**config.mk**
```make
export PLATFORM = asap7
export DESIGN_NAME = sequenciador_de_comando_flat
export DESIGN_NICKNAME = d
export VERILOG_FILES = /design/src/rtl/sequenciador_de_comando_if.sv /design/src/rtl/sequenciador_de_comando.sv /design/src/flat_wrapper.sv
export SDC_FILE = /design/constraint.sdc
export NUM_CORES = 1
export LEC_CHECK = 0
export ABC_AREA = 1
export BUFFER_PORTS_ARGS = -buffer_cell BUFx2_ASAP7_75t_R
export CORE_MARGIN = 3
export CORE_UTILIZATION = 35
export CORNER = WC
export CTS_BUF_LIST = BUFx16f_ASAP7_75t_R
export CTS_CLUSTER_SIZE = 28
export DETAILED_ROUTE_END_ITERATION = 6
export GPL_TIMING_DRIVEN = 0
export PLACE_DENSITY_LB_ADDON = 0.12
export SETUP_SLACK_MARGIN = 50.0
export SYNTH_ARGS = -nofsm -noshare
export SYNTH_HDL_FRONTEND = slang
export SYNTH_SLANG_ARGS = --single-unit
```
**constraint.sdc**
```tcl
# times in ps, capacitances in fF
create_clock -name clk_i -period 925 [get_ports clk_i]
set_input_delay 46.25 -clock clk_i [delete_from_list [all_inputs] [get_ports clk_i]]
set_output_delay 46.25 -clock clk_i [all_outputs]
set_load 2 [all_outputs]
```
**src/rtl/sequenciador_de_comando_if.sv**
```systemverilog
// Operand-in and result-out valid/ready channels of the command sequencer.
interface sequenciador_de_comando_if #(
  parameter int W  = 8,
  parameter int RW = 16
);
  logic          in_valid;
  logic          in_ready;
  logic [W-1:0]  in_x;
  logic          out_valid;
  logic          out_ready;
  logic [RW-1:0] out_result;

  modport master (
    output in_valid, in_x, out_ready,
    input  in_ready, out_valid, out_result
  );

  modport slave (
    input  in_valid, in_x, out_ready,
    output in_ready, out_valid, out_result
  );
endinterface

```
**src/rtl/sequenciador_de_comando.sv**
```systemverilog
// Command sequencer: takes one operand, starts the control block, waits for
// its done pulse (or a timeout) and hands the result downstream.
//
// state | meaning
// IDLE  | ready for a new operand
// ARM   | operand latched, waiting for control block idle (ctl_comecou)
// RUN   | start pulsed, timing the wait for ctl_pronto
// HOLD  | result presented, waiting for downstream acceptance
module sequenciador_de_comando #(
  parameter int W       = 8,
  parameter int RW      = 16,
  parameter int TIMEOUT = 32,
  parameter int TW      = 6,
  parameter int CW      = 8
) (
  input  logic                    clk_i,
  input  logic                    reset_i,
  sequenciador_de_comando_if.slave bus_io,
  output logic [W-1:0]            dp_x_o,
  input  logic                    ctl_comecou_i,
  input  logic                    ctl_pronto_i,
  output logic                    ctl_inicio_o,
  input  logic [RW-1:0]           dp_result_i,
  output logic                    erro_o,
  output logic                    busy_o,
  output logic [CW-1:0]           job_count_o
);

  typedef enum logic [1:0] {IDLE, ARM, RUN, HOLD} state_t;

  localparam logic [TW-1:0] TIMER_LAST = TW'(TIMEOUT - 1);

  state_t        state_q, state_d;
  logic [W-1:0]  dp_x_q, dp_x_d;
  logic [RW-1:0] out_result_q, out_result_d;
  logic          out_valid_q, out_valid_d;
  logic          ctl_inicio_q, ctl_inicio_d;
  logic          erro_q, erro_d;
  logic [CW-1:0] job_count_q, job_count_d;
  logic [TW-1:0] timer_q, timer_d;

  always_ff @(posedge clk_i) begin
    if (!reset_i) begin
      state_q      <= IDLE;
      dp_x_q       <= '0;
      out_result_q <= '0;
      out_valid_q  <= 1'b0;
      ctl_inicio_q <= 1'b0;
      erro_q       <= 1'b0;
      job_count_q  <= '0;
      timer_q      <= '0;
    end else begin
      state_q      <= state_d;
      dp_x_q       <= dp_x_d;
      out_result_q <= out_result_d;
      out_valid_q  <= out_valid_d;
      ctl_inicio_q <= ctl_inicio_d;
      erro_q       <= erro_d;
      job_count_q  <= job_count_d;
      timer_q      <= timer_d;
    end
  end

  always_comb begin
    state_d      = state_q;
    dp_x_d       = dp_x_q;
    out_result_d = out_result_q;
    out_valid_d  = out_valid_q;
    ctl_inicio_d = 1'b0;
    erro_d       = erro_q;
    job_count_d  = job_count_q;
    timer_d      = timer_q;

    case (state_q)
      IDLE: begin
        if (bus_io.in_valid) begin
          dp_x_d  = bus_io.in_x;
          erro_d  = 1'b0;
          state_d = ARM;
        end
      end
      ARM: begin
        if (ctl_comecou_i) begin
          ctl_inicio_d = 1'b1;
          timer_d      = '0;
          state_d      = RUN;
        end
      end
      RUN: begin
        timer_d = timer_q + 1'b1;
        // A done pulse in the last timed cycle still counts as success.
        if (ctl_pronto_i) begin
          out_result_d = dp_result_i;
          out_valid_d  = 1'b1;
          job_count_d  = job_count_q + 1'b1;
          state_d      = HOLD;
        end else if (timer_q == TIMER_LAST) begin
          erro_d  = 1'b1;
          state_d = IDLE;
        end
      end
      HOLD: begin
        if (bus_io.out_ready) begin
          out_valid_d = 1'b0;
          state_d     = IDLE;
        end
      end
      default: state_d = IDLE;
    endcase
  end

  assign bus_io.in_ready   = (state_q == IDLE);
  assign bus_io.out_valid  = out_valid_q;
  assign bus_io.out_result = out_result_q;
  assign dp_x_o            = dp_x_q;
  assign ctl_inicio_o      = ctl_inicio_q;
  assign erro_o            = erro_q;
  assign busy_o            = (state_q != IDLE);
  assign job_count_o       = job_count_q;

endmodule

```
**src/flat_wrapper.sv**
```systemverilog
// flat-port wrapper written by rule: the top's interface ports become plain ports
module sequenciador_de_comando_flat 
#(
  parameter int W       = 8,
  parameter int RW      = 16,
  parameter int TIMEOUT = 32,
  parameter int TW      = 6,
  parameter int CW      = 8
)
  (clk_i, reset_i, dp_x_o, ctl_comecou_i, ctl_pronto_i, ctl_inicio_o, dp_result_i, erro_o, busy_o, job_count_o, bus_io_in_valid, bus_io_in_x, bus_io_out_ready, bus_io_in_ready, bus_io_out_valid, bus_io_out_result);
  sequenciador_de_comando_if #(.W(W), .RW(RW)) bus_io_i ();
  input  logic clk_i;
  input  logic reset_i;
  output logic [W-1:0] dp_x_o;
  input  logic ctl_comecou_i;
  input  logic ctl_pronto_i;
  output logic ctl_inicio_o;
  input  logic [RW-1:0] dp_result_i;
  output logic erro_o;
  output logic busy_o;
  output logic [CW-1:0] job_count_o;
  input wire logic [$bits(bus_io_i.in_valid)-1:0] bus_io_in_valid;
  input wire logic [$bits(bus_io_i.in_x)-1:0] bus_io_in_x;
  input wire logic [$bits(bus_io_i.out_ready)-1:0] bus_io_out_ready;
  output wire logic [$bits(bus_io_i.in_ready)-1:0] bus_io_in_ready;
  output wire logic [$bits(bus_io_i.out_valid)-1:0] bus_io_out_valid;
  output wire logic [$bits(bus_io_i.out_result)-1:0] bus_io_out_result;
  assign bus_io_i.in_valid = bus_io_in_valid;
  assign bus_io_i.in_x = bus_io_in_x;
  assign bus_io_i.out_ready = bus_io_out_ready;
  assign bus_io_in_ready = bus_io_i.in_ready;
  assign bus_io_out_valid = bus_io_i.out_valid;
  assign bus_io_out_result = bus_io_i.out_result;
  sequenciador_de_comando #(.W(W), .RW(RW), .TIMEOUT(TIMEOUT), .TW(TW), .CW(CW)) u_core (.clk_i(clk_i), .reset_i(reset_i), .bus_io(bus_io_i), .dp_x_o(dp_x_o), .ctl_comecou_i(ctl_comecou_i), .ctl_pronto_i(ctl_pronto_i), .ctl_inicio_o(ctl_inicio_o), .dp_result_i(dp_result_i), .erro_o(erro_o), .busy_o(busy_o), .job_count_o(job_count_o));
endmodule
```
**asap7_excerpts/config.mk**
```make
# Excerpt of asap7/config.mk
# A value set with ?= is a default, which the design's own settings replace.
export DONT_USE_CELLS          = *x1p*_ASAP7* *xp*_ASAP7*
export DONT_USE_CELLS          += SDF* ICG*
export IO_PLACER_H             ?= M4
export IO_PLACER_V             ?= M5
export PLACE_DENSITY ?= 0.60
export MIN_ROUTING_LAYER       ?= M2
export MIN_CLK_ROUTING_LAYER   ?= M4
export MAX_ROUTING_LAYER       ?= M7
```
**asap7_excerpts/tech.lef**
```lef
# Excerpt of asap7/lef/asap7_tech_1x_201209.lef
LAYER M2
  TYPE ROUTING ;
  DIRECTION HORIZONTAL ;
  WIDTH 0.018 ;
  PITCH 0.045 0.036 ;
END M2
LAYER M3
  TYPE ROUTING ;
  DIRECTION VERTICAL ;
  PITCH 0.036 ;
  WIDTH 0.018 ;
END M3
LAYER M4
  TYPE ROUTING ;
  DIRECTION HORIZONTAL ;
  PITCH 0.048 ;
  WIDTH 0.024 ;
END M4
LAYER M5
  TYPE ROUTING ;
  DIRECTION VERTICAL ;
  PITCH 0.048 ;
  WIDTH 0.024 ;
END M5
LAYER M6
  TYPE ROUTING ;
  DIRECTION HORIZONTAL ;
  PITCH 0.064 ;
  WIDTH 0.032 ;
END M6
LAYER M7
  TYPE ROUTING ;
  DIRECTION VERTICAL ;
  PITCH 0.064 ;
  WIDTH 0.032 ;
  TYPE ROUTING ;
  DIRECTION VERTICAL ;
END M7
# Excerpt of asap7/lef/asap7sc7p5t_28_R_1x_220121a.lef
SITE asap7sc7p5t
  CLASS CORE ;
  SIZE 0.054 BY 0.270 ;
END asap7sc7p5t
```
**asap7_excerpts/setRC.tcl**
```tcl
# Excerpt of asap7/setRC.tcl
# kohm/um and fF/um, for estimates until the routed wires are extracted.
set_layer_rc -layer M2 -resistance 4.62311E-02 -capacitance 1.84542E-01
set_layer_rc -layer M3 -resistance 3.63251E-02 -capacitance 1.53955E-01
set_layer_rc -layer M4 -resistance 2.03083E-02 -capacitance 1.89434E-01
set_layer_rc -layer M5 -resistance 1.93005E-02 -capacitance 1.71593E-01
set_layer_rc -layer M6 -resistance 1.18619E-02 -capacitance 1.76146E-01
set_layer_rc -layer M7 -resistance 1.25311E-02 -capacitance 1.47030E-01
set_wire_rc -signal -resistance 3.23151E-02 -capacitance 1.73323E-01
set_wire_rc -clock -resistance 5.13971E-02 -capacitance 1.44549E-01
```
**asap7_excerpts/cells.lib**
```liberty
/* An excerpt, not the whole library; the values are those that the flow read. Cells: for some kinds
   of gate, the type with the most total area after synthesis of the first run. Some cells of the
   worst setup path after synthesis of the first run are included. Some of that path's arcs have
   their delay table, in full. Units and nominal conditions, the same in each file, are given once.
   Other cells, attributes and tables are omitted. */
/* asap7/lib/NLDM/asap7sc7p5t_AO_RVT_SS_nldm_211120.lib.gz */
library (asap7sc7p5t_AO_RVT_SS_nldm_211120) {
  delay_model : table_lookup;
  capacitive_load_unit (1,ff);
  leakage_power_unit : "1pW";
  time_unit : "1ps";
  voltage_unit : "1V";
  input_threshold_pct_fall : 50;
  input_threshold_pct_rise : 50;
  nom_temperature : 100;
  nom_voltage : 0.63;
  output_threshold_pct_fall : 50;
  output_threshold_pct_rise : 50;
  slew_lower_threshold_pct_fall : 10;
  slew_lower_threshold_pct_rise : 10;
  slew_upper_threshold_pct_fall : 90;
  slew_upper_threshold_pct_rise : 90;
  operating_conditions (PVT_0P63V_100C) {
    process : 1;
    temperature : 100;
    voltage : 0.63;
  }
  cell (AOI21x1_ASAP7_75t_R) {
    area : 0.11664;
    leakage_power () {
      value : 1808.77;
    }
    pin (Y) {
      direction : output;
      function : "(!A1 * !B) + (!A2 * !B)";
    }
    pin (A1) {
      direction : input;
      capacitance : 1.02945;
      rise_capacitance : 1.02081;
      fall_capacitance : 1.02945;
    }
    pin (A2) {
      direction : input;
      capacitance : 0.885352;
      rise_capacitance : 0.885352;
      fall_capacitance : 0.883103;
    }
    pin (B) {
      direction : input;
      capacitance : 1.06635;
      rise_capacitance : 1.06635;
      fall_capacitance : 1.06424;
    }
  }
}
/* asap7/lib/NLDM/asap7sc7p5t_INVBUF_RVT_SS_nldm_220122.lib.gz */
library (asap7sc7p5t_INVBUF_RVT_SS_nldm_211120) {
  cell (INVx1_ASAP7_75t_R) {
    area : 0.04374;
    leakage_power () {
      value : 707.158;
    }
    pin (Y) {
      direction : output;
      function : "!A";
    }
    pin (A) {
      direction : input;
      capacitance : 0.578766;
      rise_capacitance : 0.578766;
      fall_capacitance : 0.578112;
    }
  }
}
/* asap7/lib/NLDM/asap7sc7p5t_OA_RVT_SS_nldm_211120.lib.gz */
library (asap7sc7p5t_OA_RVT_SS_nldm_211120) {
  cell (OA21x2_ASAP7_75t_R) {
    area : 0.10206;
    leakage_power () {
      value : 2495.68;
    }
    pin (Y) {
      direction : output;
      function : "(A1 * B) + (A2 * B)";
    }
    pin (A1) {
      direction : input;
      capacitance : 0.513005;
      rise_capacitance : 0.508331;
      fall_capacitance : 0.513005;
    }
    pin (A2) {
      direction : input;
      capacitance : 0.542924;
      rise_capacitance : 0.542924;
      fall_capacitance : 0.542145;
    }
    pin (B) {
      direction : input;
      capacitance : 0.531608;
      rise_capacitance : 0.531608;
      fall_capacitance : 0.525547;
    }
  }
}
/* asap7/lib/NLDM/asap7sc7p5t_SEQ_RVT_SS_nldm_220123.lib */
library (asap7sc7p5t_SEQ_RVT_SS_nldm_220123) {
  lu_table_template (delay_template_7x7) {
    variable_1 : input_net_transition;
    variable_2 : total_output_net_capacitance;
  }
  cell (DFFHQNx1_ASAP7_75t_R) {
    area : 0.2916;
    leakage_power () {
      value : 3148.24;
    }
    pin (QN) {
      direction : output;
      function : "IQN";
      timing () {
        related_pin : "CLK";
        timing_sense : non_unate;
        timing_type : rising_edge;
        cell_rise (delay_template_7x7) {
          index_1 ("5, 10, 20, 40, 80, 160, 320");
          index_2 ("0.72, 1.44, 2.88, 5.76, 11.52, 23.04, 46.08");
          values ( \
            "68.8935, 76.5347, 89.0468, 110.158, 148.157, 222.098, 369.315", \
            "70.7005, 78.3365, 90.8545, 111.962, 149.964, 223.905, 371.122", \
            "74.3807, 82.0118, 94.5251, 115.641, 153.635, 227.579, 374.803", \
            "81.1795, 88.81, 101.323, 122.435, 160.434, 234.392, 381.591", \
            "91.51, 99.1698, 111.686, 132.8, 170.79, 244.732, 391.961", \
            "106.218, 113.873, 126.389, 147.51, 185.513, 259.439, 406.666", \
            "126.752, 134.408, 146.944, 168.06, 206.058, 280.033, 427.459" \
          );
        }
      }
    }
    pin (CLK) {
      direction : input;
      capacitance : 0.446638;
      rise_capacitance : 0.446567;
      fall_capacitance : 0.446638;
    }
    pin (D) {
      direction : input;
      capacitance : 0.524726;
      rise_capacitance : 0.524726;
      fall_capacitance : 0.518657;
    }
    ff (IQN,IQNN) {
      clocked_on : "CLK";
      next_state : "!D";
    }
  }
}
/* asap7/lib/NLDM/asap7sc7p5t_SIMPLE_RVT_SS_nldm_211120.lib.gz */
library (asap7sc7p5t_SIMPLE_RVT_SS_nldm_211120) {
  lu_table_template (delay_template_7x7_x1) {
    variable_1 : input_net_transition;
    variable_2 : total_output_net_capacitance;
  }
  cell (NAND2x2_ASAP7_75t_R) {
    area : 0.1458;
    pin (Y) {
      direction : output;
      function : "(!A) + (!B)";
      timing () {
        related_pin : "B";
        timing_sense : negative_unate;
        timing_type : combinational;
        cell_rise (delay_template_7x7_x1) {
          index_1 ("5, 10, 20, 40, 80, 160, 320");
          index_2 ("1.44, 2.88, 5.76, 11.52, 23.04, 46.08, 92.16");
          values ( \
            "12.5531, 17.464, 26.9056, 45.491, 82.4488, 156.264, 303.832", \
            "14.2328, 19.1879, 28.5666, 47.2106, 84.1938, 158.037, 305.62", \
            "17.7064, 22.496, 32.0957, 50.7864, 87.796, 161.614, 309.143", \
            "23.2688, 29.5775, 39.4848, 58.0699, 95.0399, 168.9, 316.62", \
            "31.0298, 39.5017, 52.8463, 73.075, 109.878, 183.916, 331.318", \
            "41.5587, 53.3511, 71.7059, 99.4374, 140.659, 214.052, 361.348", \
            "56.8336, 72.1431, 97.1598, 135.037, 192.07, 276.073, 422.826" \
          );
        }
      }
    }
    pin (A) {
      direction : input;
      capacitance : 1.79122;
      rise_capacitance : 1.79122;
      fall_capacitance : 1.73033;
    }
    pin (B) {
      direction : input;
      capacitance : 1.91095;
      rise_capacitance : 1.91095;
      fall_capacitance : 1.90864;
    }
  }
  cell (NOR2x1_ASAP7_75t_R) {
    area : 0.08748;
    leakage_power () {
      value : 1352.53;
    }
    pin (Y) {
      direction : output;
      function : "(!A * !B)";
      timing () {
        related_pin : "A";
        timing_sense : negative_unate;
        timing_type : combinational;
        cell_rise (delay_template_7x7_x1) {
          index_1 ("5, 10, 20, 40, 80, 160, 320");
          index_2 ("0.72, 1.44, 2.88, 5.76, 11.52, 23.04, 46.08");
          values ( \
            "13.9447, 18.5948, 27.7935, 46.1048, 82.6606, 155.765, 301.882", \
            "15.5768, 20.2614, 29.4979, 47.8339, 84.4189, 157.523, 303.64", \
            "18.4022, 23.1218, 32.4145, 50.7577, 87.365, 160.451, 306.575", \
            "22.2957, 27.9085, 37.6717, 56.067, 92.5607, 165.852, 312.005", \
            "26.8562, 33.9783, 45.6601, 66.0198, 102.768, 176.001, 321.897", \
            "31.4828, 40.9986, 56.349, 81.5461, 122.905, 196.282, 341.894", \
            "34.6355, 47.5962, 68.7047, 101.421, 152.659, 235.855, 382.04" \
          );
        }
      }
    }
    pin (A) {
      direction : input;
      capacitance : 0.940205;
      rise_capacitance : 0.913092;
      fall_capacitance : 0.940205;
    }
    pin (B) {
      direction : input;
      capacitance : 0.955654;
      rise_capacitance : 0.955654;
      fall_capacitance : 0.953931;
    }
  }
}
```
# Cells and area after synthesis of the first run, for the excerpt's cell types
[synth_cell_usage]
columns = ["cell", "count", "total_area_um2"]
rows = [
  ["DFFHQNx1", 43, 12.539],
  ["OA21x2", 54, 5.511],
  ["INVx1", 43, 1.881],
  ["NOR2x1", 16, 1.400],
  ["AOI21x1", 11, 1.283],
  ["NAND2x2", 4, 0.583],
  ["types not in the excerpt (18)", 60, 6.386],
  ["all cells", 231, 29.583],
]

# Worst setup path after synthesis of the first run, arc by arc
# OpenSTA, ideal clock, no wires.
[synth_path_start]
path_type = "register to register"
launch_clk_at_ps = 0.0
[synth_path_arcs]
columns = ["cell", "arc", "edges", "input_slew_ps", "load_cap_fF", "arc_delay_ps", "t_out_ps"]
rows = [
  ["DFFHQNx1", "CLK to QN", "rise to rise", 0.0, 2.18, 81.1, 81.1],
  ["BUFx12f", "A to Y", "rise to rise", 49.2, 7.13, 36.0, 117.1],
  ["INVx4", "A to Y", "rise to fall", 16.9, 4.58, 14.1, 131.2],
  ["NAND2x2", "B to Y", "fall to rise", 15.3, 5.84, 30.7, 161.9],
  ["INVx2", "A to Y", "rise to fall", 52.1, 5.50, 34.2, 196.1],
  ["NOR2x1", "A to Y", "fall to rise", 37.7, 2.46, 34.2, 230.4],
  ["OA211x2", "A1 to Y", "rise to rise", 45.1, 0.51, 45.7, 276.1],
  ["BUFx2", "A to Y", "rise to rise", 16.8, 0.52, 25.4, 301.5],
]
[synth_capture]
t_arrival_ps = 301.5
required_ps = 897.4
slack_ps = 596.0

==> flow_summary.json, run 1 <==
{
  "outcome": "finished, final reports clean",
  "cts_max_level": 2,
  "port_buffers": 65,
  "synth.largest_area_cell": "DFFHQNx1",
  "place_ws_ps": 572,
  "cp.required_ps": 963,
  "synth.avg_cell_area_um2": 0.128,
  "crit_slowest_cell": "DFFHQNx1",
  "min_period_ps": 346,
  "cts_root_buf": "BUFx16f",
  "crit_chain": "BUFx12f > INVx4 > NAND2x2 > INVx2 > NOR2x1 > OA211x2 > BUFx2",
  "std_cell_rows": 33,
  "hold_ws_ps": 28.4,
  "globalplace.congestion": 0.504,
  "synthesis.nets": 261,
  "hpwl_um": 563,
  "cts_resized": 0,
  "yosysWarnings": 1,
  "path_class": "register to register",
  "post-route-util": 0.468,
  "dr.pass1.iters": 2,
  "cts_made_buffers": 5,
  "syn_inst": 231,
  "clk_path_buf_depth": 2,
  "cp.arrival_ps": 384,
  "dp_cells": 362,
  "cts_tree": "built",
  "wl_per_cell_um": 1.88,
  "worst_slew_pin_slew_ps": 166,
  "ys_types": 24,
  "fmax_ghz": 2.89,
  "stdcell_area_um2": 38.1,
  "power_density_nw_per_um2": 4630,
  "yosysSeqAreaShare": 0.424,
  "die_area_um2": 231,
  "clkLatencyLatePin_ps": 56,
  "drive_above_1_share": 0.510,
  "leakagePower_nw": 523,
  "drc": 0,
  "irDropWorstVdd_mv": 1.22,
  "die_y_um": 15.2,
  "finalSetupViolCount": 0,
  "fillers": 443,
  "grt_pass1_vias": 2011,
  "cp-start-kind": "register",
  "fin_setup_tns_ps": 0,
  "hold_class": "primary input to register",
  "gr-total-overflow": 0,
  "final_cells": 370,
  "area_growth_pct": 28.7,
  "ant_nets": 0,
  "worst_slack_ps": 579,
  "grt_pass1_wl_um": 1050,
  "synth_top_cells_by_area": "DFFHQNx1 (42%), OA21x2 (19%), INVx1 (6.4%)",
  "synth-seq-cells": 43,
  "register_area_um2": 12.5,
  "slew_viol_final": 0,
  "synthesis.area_um2": 29.6,
  "multiInputGateArea_um2": 13.6,
  "fin_crit_sh": 0.374,
  "synth_top_area_frac": 0.424,
  "slowest_delay_ps": 88,
  "wl_um": 695,
  "cap_violations": 0,
  "place_area_um2": 36.2,
  "endpoint_kind": "register",
  "via_per_inst": 5.51,
  "cts_setup_buffers": 0,
  "ios": 67,
  "vias": 2039,
  "hold_viol_final": 0,
  "initial_utilization": 0.364,
  "clock_skew_ps": 2.99,
  "track_usage": 0.0368,
  "rsz0062_at_grt": "false",
  "insertedDiodeCount": 0,
  "ys_async_sr_fraction": 0,
  "synthFlopType": "DFFHQNx1",
  "die_width_um": 15.2,
  "ctsHoldBuffers": 0,
  "finalPower_mw": 0.176,
  "cts_sinks": 43,
  "grt_max_degree": 15,
  "drt_iter0_markers": 22,
  "nets": 333,
  "relSlewSlack": 0.482,
  "cp_max_fo": 8,
  "core_area_um2": 81.3,
  "clk_pin_slew_ps": 17
}
cells in the mapped netlist, types with 4 or more instances:
cell / count
AND2x2: 6
AO21x1: 6
DFFHQNx1: 43
BUFx2: 7
NAND2x2: 4
OA21x2: 54
AND3x1: 5
NAND2x1: 9
AOI21x1: 11
NOR2x1: 16
OAI21x1: 6
INVx1: 43
worst max-delay path, delay by kind of cell, from the launching register on:
kind | cells | cell delay, ps
AO/OA/AOI/OAI | 1 | 49
flip-flops | 1 | 88
AND/OR/NAND/NOR | 2 | 72
buffers and inverters | 4 | 117
flip-flops by register name (all words and copies together), names as in the netlist:
signal	cells
u_core.bus_io.out_result	16
u_core.bus_io.out_valid	1
u_core.ctl_inicio_o	1
u_core.dp_x_o	8
u_core.erro_o	1
u_core.job_count_o	8
u_core.state_q	2
u_core.timer_q	6
area by class of cell:
type / count / area share
Clock inverter: 3 / 0.00613
Multi-Input combinational cell: 130 / 0.358
Buffer: 10 / 0.0310
Tap cell: 66 / 0.0505
Timing Repair Buffer: 65 / 0.124
Sequential cell: 43 / 0.329
Clock buffer: 5 / 0.0421
Inverter: 48 / 0.0590
kinds of logic (layout without fill, tap and decap cells):
kind of cell	after synthesis	after routing	synth area share
AOI/OAI and AO/OA	79	79	0.281
buffers and inverters	58	131	0.116
DFF	43	43	0.424
and+or+nand+nor	51	51	0.179
layer usage:
metal	part of all wire	wire, um	GRT usage
M2	0.41	286	0.0778
M3	0.36	247	0.0554
M4	0.11	75	0.0233
M5	0.12	86	0.0277
M6	0	0	0
M7	0	0	0
cells in the final DEF (no fill, tap or decap):
master	count
BUFx6f	1
INVx1	43
DFFHQNx1	43
NOR2x1	16
INVx5	2
OAI21x1	6
NAND2x1	9
NOR3x1	3
NAND2x2	4
INVx3	1
AND3x4	1
NAND3x1	3
AOI21x1	11
BUFx2	72
OA21x2	54
AND2x2	6
AOI211x1	1
BUFx16f	5
OR3x1	3
AO21x1	6
AND3x1	5
AND2x4	1
OA211x2	1
INVx2	4
INVx4	1
BUFx12f	2
final timing paths:
check	depth (start not counted)	start	slack, ps	endpoint
worst max register to register	7	u_core.state_q[1]$_SDFFE_PN0P_	579	u_core.timer_q[0]$_SDFFE_PN0P_
worst min-delay path	2	dp_result_i[7]	28	u_core.bus_io.out_result[7]$_SDFFE_PN0P_
worst max-delay path	7	u_core.state_q[1]$_SDFFE_PN0P_	579	u_core.timer_q[0]$_SDFFE_PN0P_
worst min register to register	1	u_core.job_count_o[6]$_SDFFE_PN0P_	78	u_core.job_count_o[6]$_SDFFE_PN0P_
report_power, final:
part	internal, mW	switching (mW)	leakage [nW]
sequential	0.0579	0.00301	113
clock	0.0303	0.0179	38.9
combinational	0.0315	0.0351	371
total	0.120	0.0561	523
No activity file was read; power rests on OpenSTA's default activity.
==> run 2: changes to the inputs <==
==> constraint.sdc (replaced) <==
# times in ps, capacitances in fF
create_clock -name clk_i -period 360 [get_ports clk_i]
set_input_delay 18 -clock clk_i [delete_from_list [all_inputs] [get_ports clk_i]]
set_output_delay 18 -clock clk_i [all_outputs]
set_load 2 [all_outputs]
==> run 2 against run 1 <==
  * Hold slack lost 20 ps
  * Via count grew 5.9%
  * Critical endpoint is now u_core.job_count_o[2]$_SDFFE_PN0P_
  * Critical path type unchanged
  * Non-clock buffer count grew 36
==> flow_summary.json, run 2 (synthesized netlist as in run 1, its figures left out) <==
{
  "cell_internal_pwr_mw": 0.336,
  "largest_register_ffs": 16,
  "clock_skew_ps": 3.06,
  "cts_made_buffers": 5,
  "track_usage": 0.0385,
  "initial_utilization": 0.364,
  "worst-r2r-setup-slack_ps": 38,
  "via_per_inst": 5.32,
  "relSlewSlack": 0.455,
  "hold_viol_final": 0,
  "p_sw_frac": 0.314,
  "globalplace.congestion": 0.514,
  "grt_max_degree": 14,
  "endpoint_kind": "register",
  "clkLatencyLatePin_ps": 55,
  "ant_nets": 0,
  "leakagePower_nw": 597,
  "std_cell_rows": 33,
  "min_from": "bus_io_out_ready",
  "hold_class": "primary input to register",
  "irDropWorstVdd_mv": 2.96,
  "path_class": "register to register",
  "fin_crit_sh": 0.895,
  "core_area_um2": 81.3,
  "worst_slew_pin_slew_ps": 174,
  "finalPower_mw": 0.490,
  "insertedDiodeCount": 0,
  "power_density_nw_per_um2": 11700,
  "layout_common_cells": "BUFx2 (97), OA21x2 (54), DFFHQNx1 (43)",
  "layout_commonest_cell": "BUFx2",
  "fmax_ghz": 3.10,
  "clkPwrFrac": 0.246,
  "hpwl_um": 574,
  "post-route-util": 0.517,
  "finalSetupViolCount": 0,
  "min_period_ps": 322,
  "cp-start-kind": "register",
  "port_buffers": 65,
  "clk_path_buf_depth": 2,
  "cts_tree": "built",
  "die_width_um": 15.2,
  "p_seq_frac": 0.318,
  "cp.required_ps": 395,
  "combPwrFrac": 0.436,
  "clk_pin_slew_ps": 16,
  "ios": 67,
  "wl_per_cell_um": 1.78,
  "area_growth_pct": 42.2,
  "cts_max_level": 2,
  "cts_root_buf": "BUFx16f",
  "drc": 0,
  "grt_pass1_vias": 2120,
  "drive_above_1_share": 0.597,
  "crit_start": "u_core.state_q[0]$_SDFFE_PN0P_",
  "cap_violations": 0,
  "cp_max_fo": 6,
  "drt_iter0_markers": 48,
  "grt_pass1_wl_um": 1110,
  "cp.arrival_ps": 357,
  "rsz0062_at_grt": "true",
  "nets": 369,
  "wl_um": 723,
  "cts_sinks": 43,
  "r2r-start": "u_core.state_q[0]$_SDFFE_PN0P_",
  "gr-total-overflow": 0,
  "die_y_um": 15.2,
  "die_area_um2": 231,
  "outcome": "finished, final reports clean",
  "slew_viol_final": 0,
  "dr.pass1.iters": 3,
  "fin_setup_tns_ps": 0,
  "vias": 2159,
  "p_sw_mw": 0.154
}
==> run 2: metrics by stage <==
stage	instances	area [um^2]	hold slack, ps	setup WS [ps]
2_1_floorplan	231	29.8	35.1	40.2
3_3_place_gp	362	36.5	60.7	27.8
3_5_place_dp	362	36.5	60.9	26.9
4_1_cts	395	40.7	0.224	36.9
5_1_grt	406	42.1	9.96	28.7
6_report	406	42.1	8.06	37.8
==> run 2: repair_timing <==
action | 4_1_cts | 5_1_grt
setup buffers | 12 | 7
endpoints found under the setup margin | 36 | 39
pin swaps | 2 | 17
endpoints found under the hold margin | 12 | 4
hold buffers | 12 | 4
resized for setup | 12 | 8
cloned | 1 | 0
==> run 2: cell type report <==
cell class	count	area, um^2
Sequential cell	43	12.5
Tap cell	66	1.92
Buffer	10	1.33
Inverter	48	2.38
Fill cell	481	39.2
Clock buffer	5	1.60
Timing Repair Buffer	101	7.70
Multi-Input combinational cell	130	14.4
Clock inverter	3	0.190
==> run 2: final timing paths <==
path / end / cells past startpoint
setup / recovery: u_core.job_count_o[2]$_SDFFE_PN0P_ / 6
setup reg to reg: u_core.job_count_o[2]$_SDFFE_PN0P_ / 6
hold / removal: u_core.bus_io.out_valid$_SDFFE_PN0P_ / 3
hold reg to reg: u_core.job_count_o[6]$_SDFFE_PN0P_ / 1
==> run 2: metal layers <==
layer	global-route usage	routed length, um	vias to the layer above
M1	-	-	944
M2	0.0772	268	1079
M3	0.0639	302	87
M4	0.0262	82	47
M5	0.0241	70	2
M6	0	0	0
M7	0	0	-
==> run 2: power by group through the flow <==
stage	clock [mW]	combinational (mW)	sequential (mW)
finish	0.121	0.214	0.156
global route	0.126	0.227	0.157
CTS	0.123	0.202	0.156
detailed placement	0	0.178	0.159
global placement	0	0.178	0.159
floorplan	0	0.138	0.159
==> run 2: critical path, stage by stage, from the launching register on <==
cell	delay, ps
DFFHQNx1	79
BUFx12	48
AND3x4	52
BUFx12f	34
AND2x4	30
NAND2x2	17
AND3x1	38
==> run 3: changes to the inputs <==
--- a/config.mk
+++ b/config.mk
@@ -7,6 +7,7 @@
 export LEC_CHECK = 0
 export ABC_AREA = 1
 export BUFFER_PORTS_ARGS = -buffer_cell BUFx2_ASAP7_75t_R
+export CORE_ASPECT_RATIO = 0.7
 export CORE_MARGIN = 3
 export CORE_UTILIZATION = 35
 export CORNER = WC
==> run 3 against run 2 <==
  * Count of clock-buffer cells in the layout did not move
  * Core utilization rose by 0.14 points
  * Critical path type unchanged
  * Register-to-register slack got worse by 2 ps
  * Sequential share of layout area rose by 0.44 points
  * Global-route usage barely moved
  * Clock skew fell by 0.56 ps
  * First-iteration DRC count fell by 48%
  * Clock power barely moved
==> flow_summary.json, run 3 (synthesized netlist as in run 1, its figures left out) <==
{
  "ant_nets": 0,
  "cap_violations": 0,
  "drc": 0,
  "hold_viol_final": 0,
  "clkLatencyLatePin_ps": 55,
  "clk_path_buf_depth": 2,
  "via_per_inst": 5.63,
  "hpwl_um": 583,
  "cts_sinks": 43,
  "dr.pass1.iters": 4,
  "hold_class": "primary input to register",
  "cts_max_level": 2,
  "place_ws_ps": 25.4,
  "finalSetupViolCount": 0,
  "clk_pin_slew_ps": 15,
  "grt_pass1_vias": 2093,
  "largest_register_ffs": 16,
  "cp.arrival_ps": 359,
  "die_y_um": 13.7,
  "finalPower_mw": 0.486,
  "gr-total-overflow": 0,
  "cts_root_buf": "BUFx16f",
  "die_width_um": 17.0,
  "cp.required_ps": 395,
  "insertedDiodeCount": 0,
  "core_area_um2": 79.9,
  "fillers": 414,
  "grt_max_degree": 14,
  "cp_max_fo": 5,
  "ios": 67,
  "endpoint_kind": "register",
  "min_period_ps": 324,
  "clock_skew_ps": 2.50,
  "die_area_um2": 233,
  "rsz0062_at_grt": "true",
  "worst_slew_pin_slew_ps": 174,
  "initial_utilization": 0.370,
  "cp-start-kind": "register",
  "fmax_ghz": 3.09,
  "fin_setup_tns_ps": 0,
  "track_usage": 0.0390,
  "outcome": "finished, final reports clean",
  "slew_viol_final": 0,
  "relSlewSlack": 0.456,
  "port_buffers": 65,
  "irDropWorstVdd_mv": 4.64,
  "globalplace.congestion": 0.506,
  "leakagePower_nw": 593,
  "std_cell_rows": 27,
  "vias": 2203,
  "drt_iter0_markers": 25,
  "drive_above_1_share": 0.591,
  "wl_per_cell_um": 1.94,
  "layout_common_cells": "BUFx2 (96), OA21x2 (54), DFFHQNx1 (43)",
  "fin_crit_sh": 0.900,
  "nets": 366,
  "grt_pass1_wl_um": 1130,
  "worst_slack_ps": 36.1,
  "cts_made_buffers": 5,
  "cts_tree": "built",
  "power_density_nw_per_um2": 11700,
  "area_growth_pct": 40.1,
  "layout_commonest_cell": "BUFx2",
  "wl_um": 760,
  "path_class": "register to register"
}
## run 3: worst max-delay path, stage by stage (launching register included)
cell      delay, ps
DFFHQNx1         78
BUFx12           43
INVx8            12
AND3x4           47
BUFx12f          34
AND2x4           30
NAND2x2          17
AND3x1           39
## run 3: metrics by stage
stage	cells	hold WS, ps	area [um^2]	utilization
after floorplan	231	35.1	29.8	-
after global placement	350	60.6	36.1	0.452
after detailed placement	350	60.8	36.1	0.452
after CTS	387	8.28	40.6	0.508
after global routing	391	9.97	41.5	0.519
final	391	9.39	41.5	0.519
## run 3: final timing paths
kind	slack, ps	cells after the start	endpoint	from
worst max-delay path	36	7	u_core.job_count_o[2]$_SDFFE_PN0P_	u_core.state_q[1]$_SDFFE_PN0P_
worst min-delay path	9	3	u_core.bus_io.out_valid$_SDFFE_PN0P_	bus_io_out_ready
worst max register to register	36	7	u_core.job_count_o[2]$_SDFFE_PN0P_	u_core.state_q[1]$_SDFFE_PN0P_
worst min register to register	78	1	u_core.job_count_o[6]$_SDFFE_PN0P_	u_core.job_count_o[6]$_SDFFE_PN0P_
## run 3: layout make-up
class	count	area, um^2	area share
Inverter	48	2.38	0.0573
Tap cell	54	1.57	0.0380
Timing Repair Buffer	97	7.36	0.178
Sequential cell	43	12.5	0.302
Clock inverter	3	0.190	0.00457
Clock buffer	5	1.60	0.0387
Multi-Input combinational cell	131	14.4	0.349
Buffer	10	1.36	0.0327
## run 3: repair_timing
item | in CTS | in global routing
setup endpoints to repair | 37 | 37
cloned | 2 | 0
hold buffers | 16 | 0
pin swaps | 7 | 8
setup buffers | 11 | 4
endpoints found under the hold margin | 16 | 0
gates resized for setup | 14 | 9
## run 3: routing by layer
layer  GRT usage  part of all wire  routed length (um)  vias up
M7             0                 0                   0        -
M5        0.0181             0.068                  52        0
M3        0.0606              0.39                 294      108
M6             0                 0                   0        0
M1             -                 -                   -      939
M4        0.0351              0.15                 114       39
M2        0.0806              0.39                 299     1117
## run 3: where the power goes
group | internal [mW] | switching (mW) | leakage (nW)
sequential | 0.149 | 0.00727 | 113
combinational | 0.105 | 0.104 | 442
clock | 0.0769 | 0.0440 | 37.8
total | 0.330 | 0.156 | 593
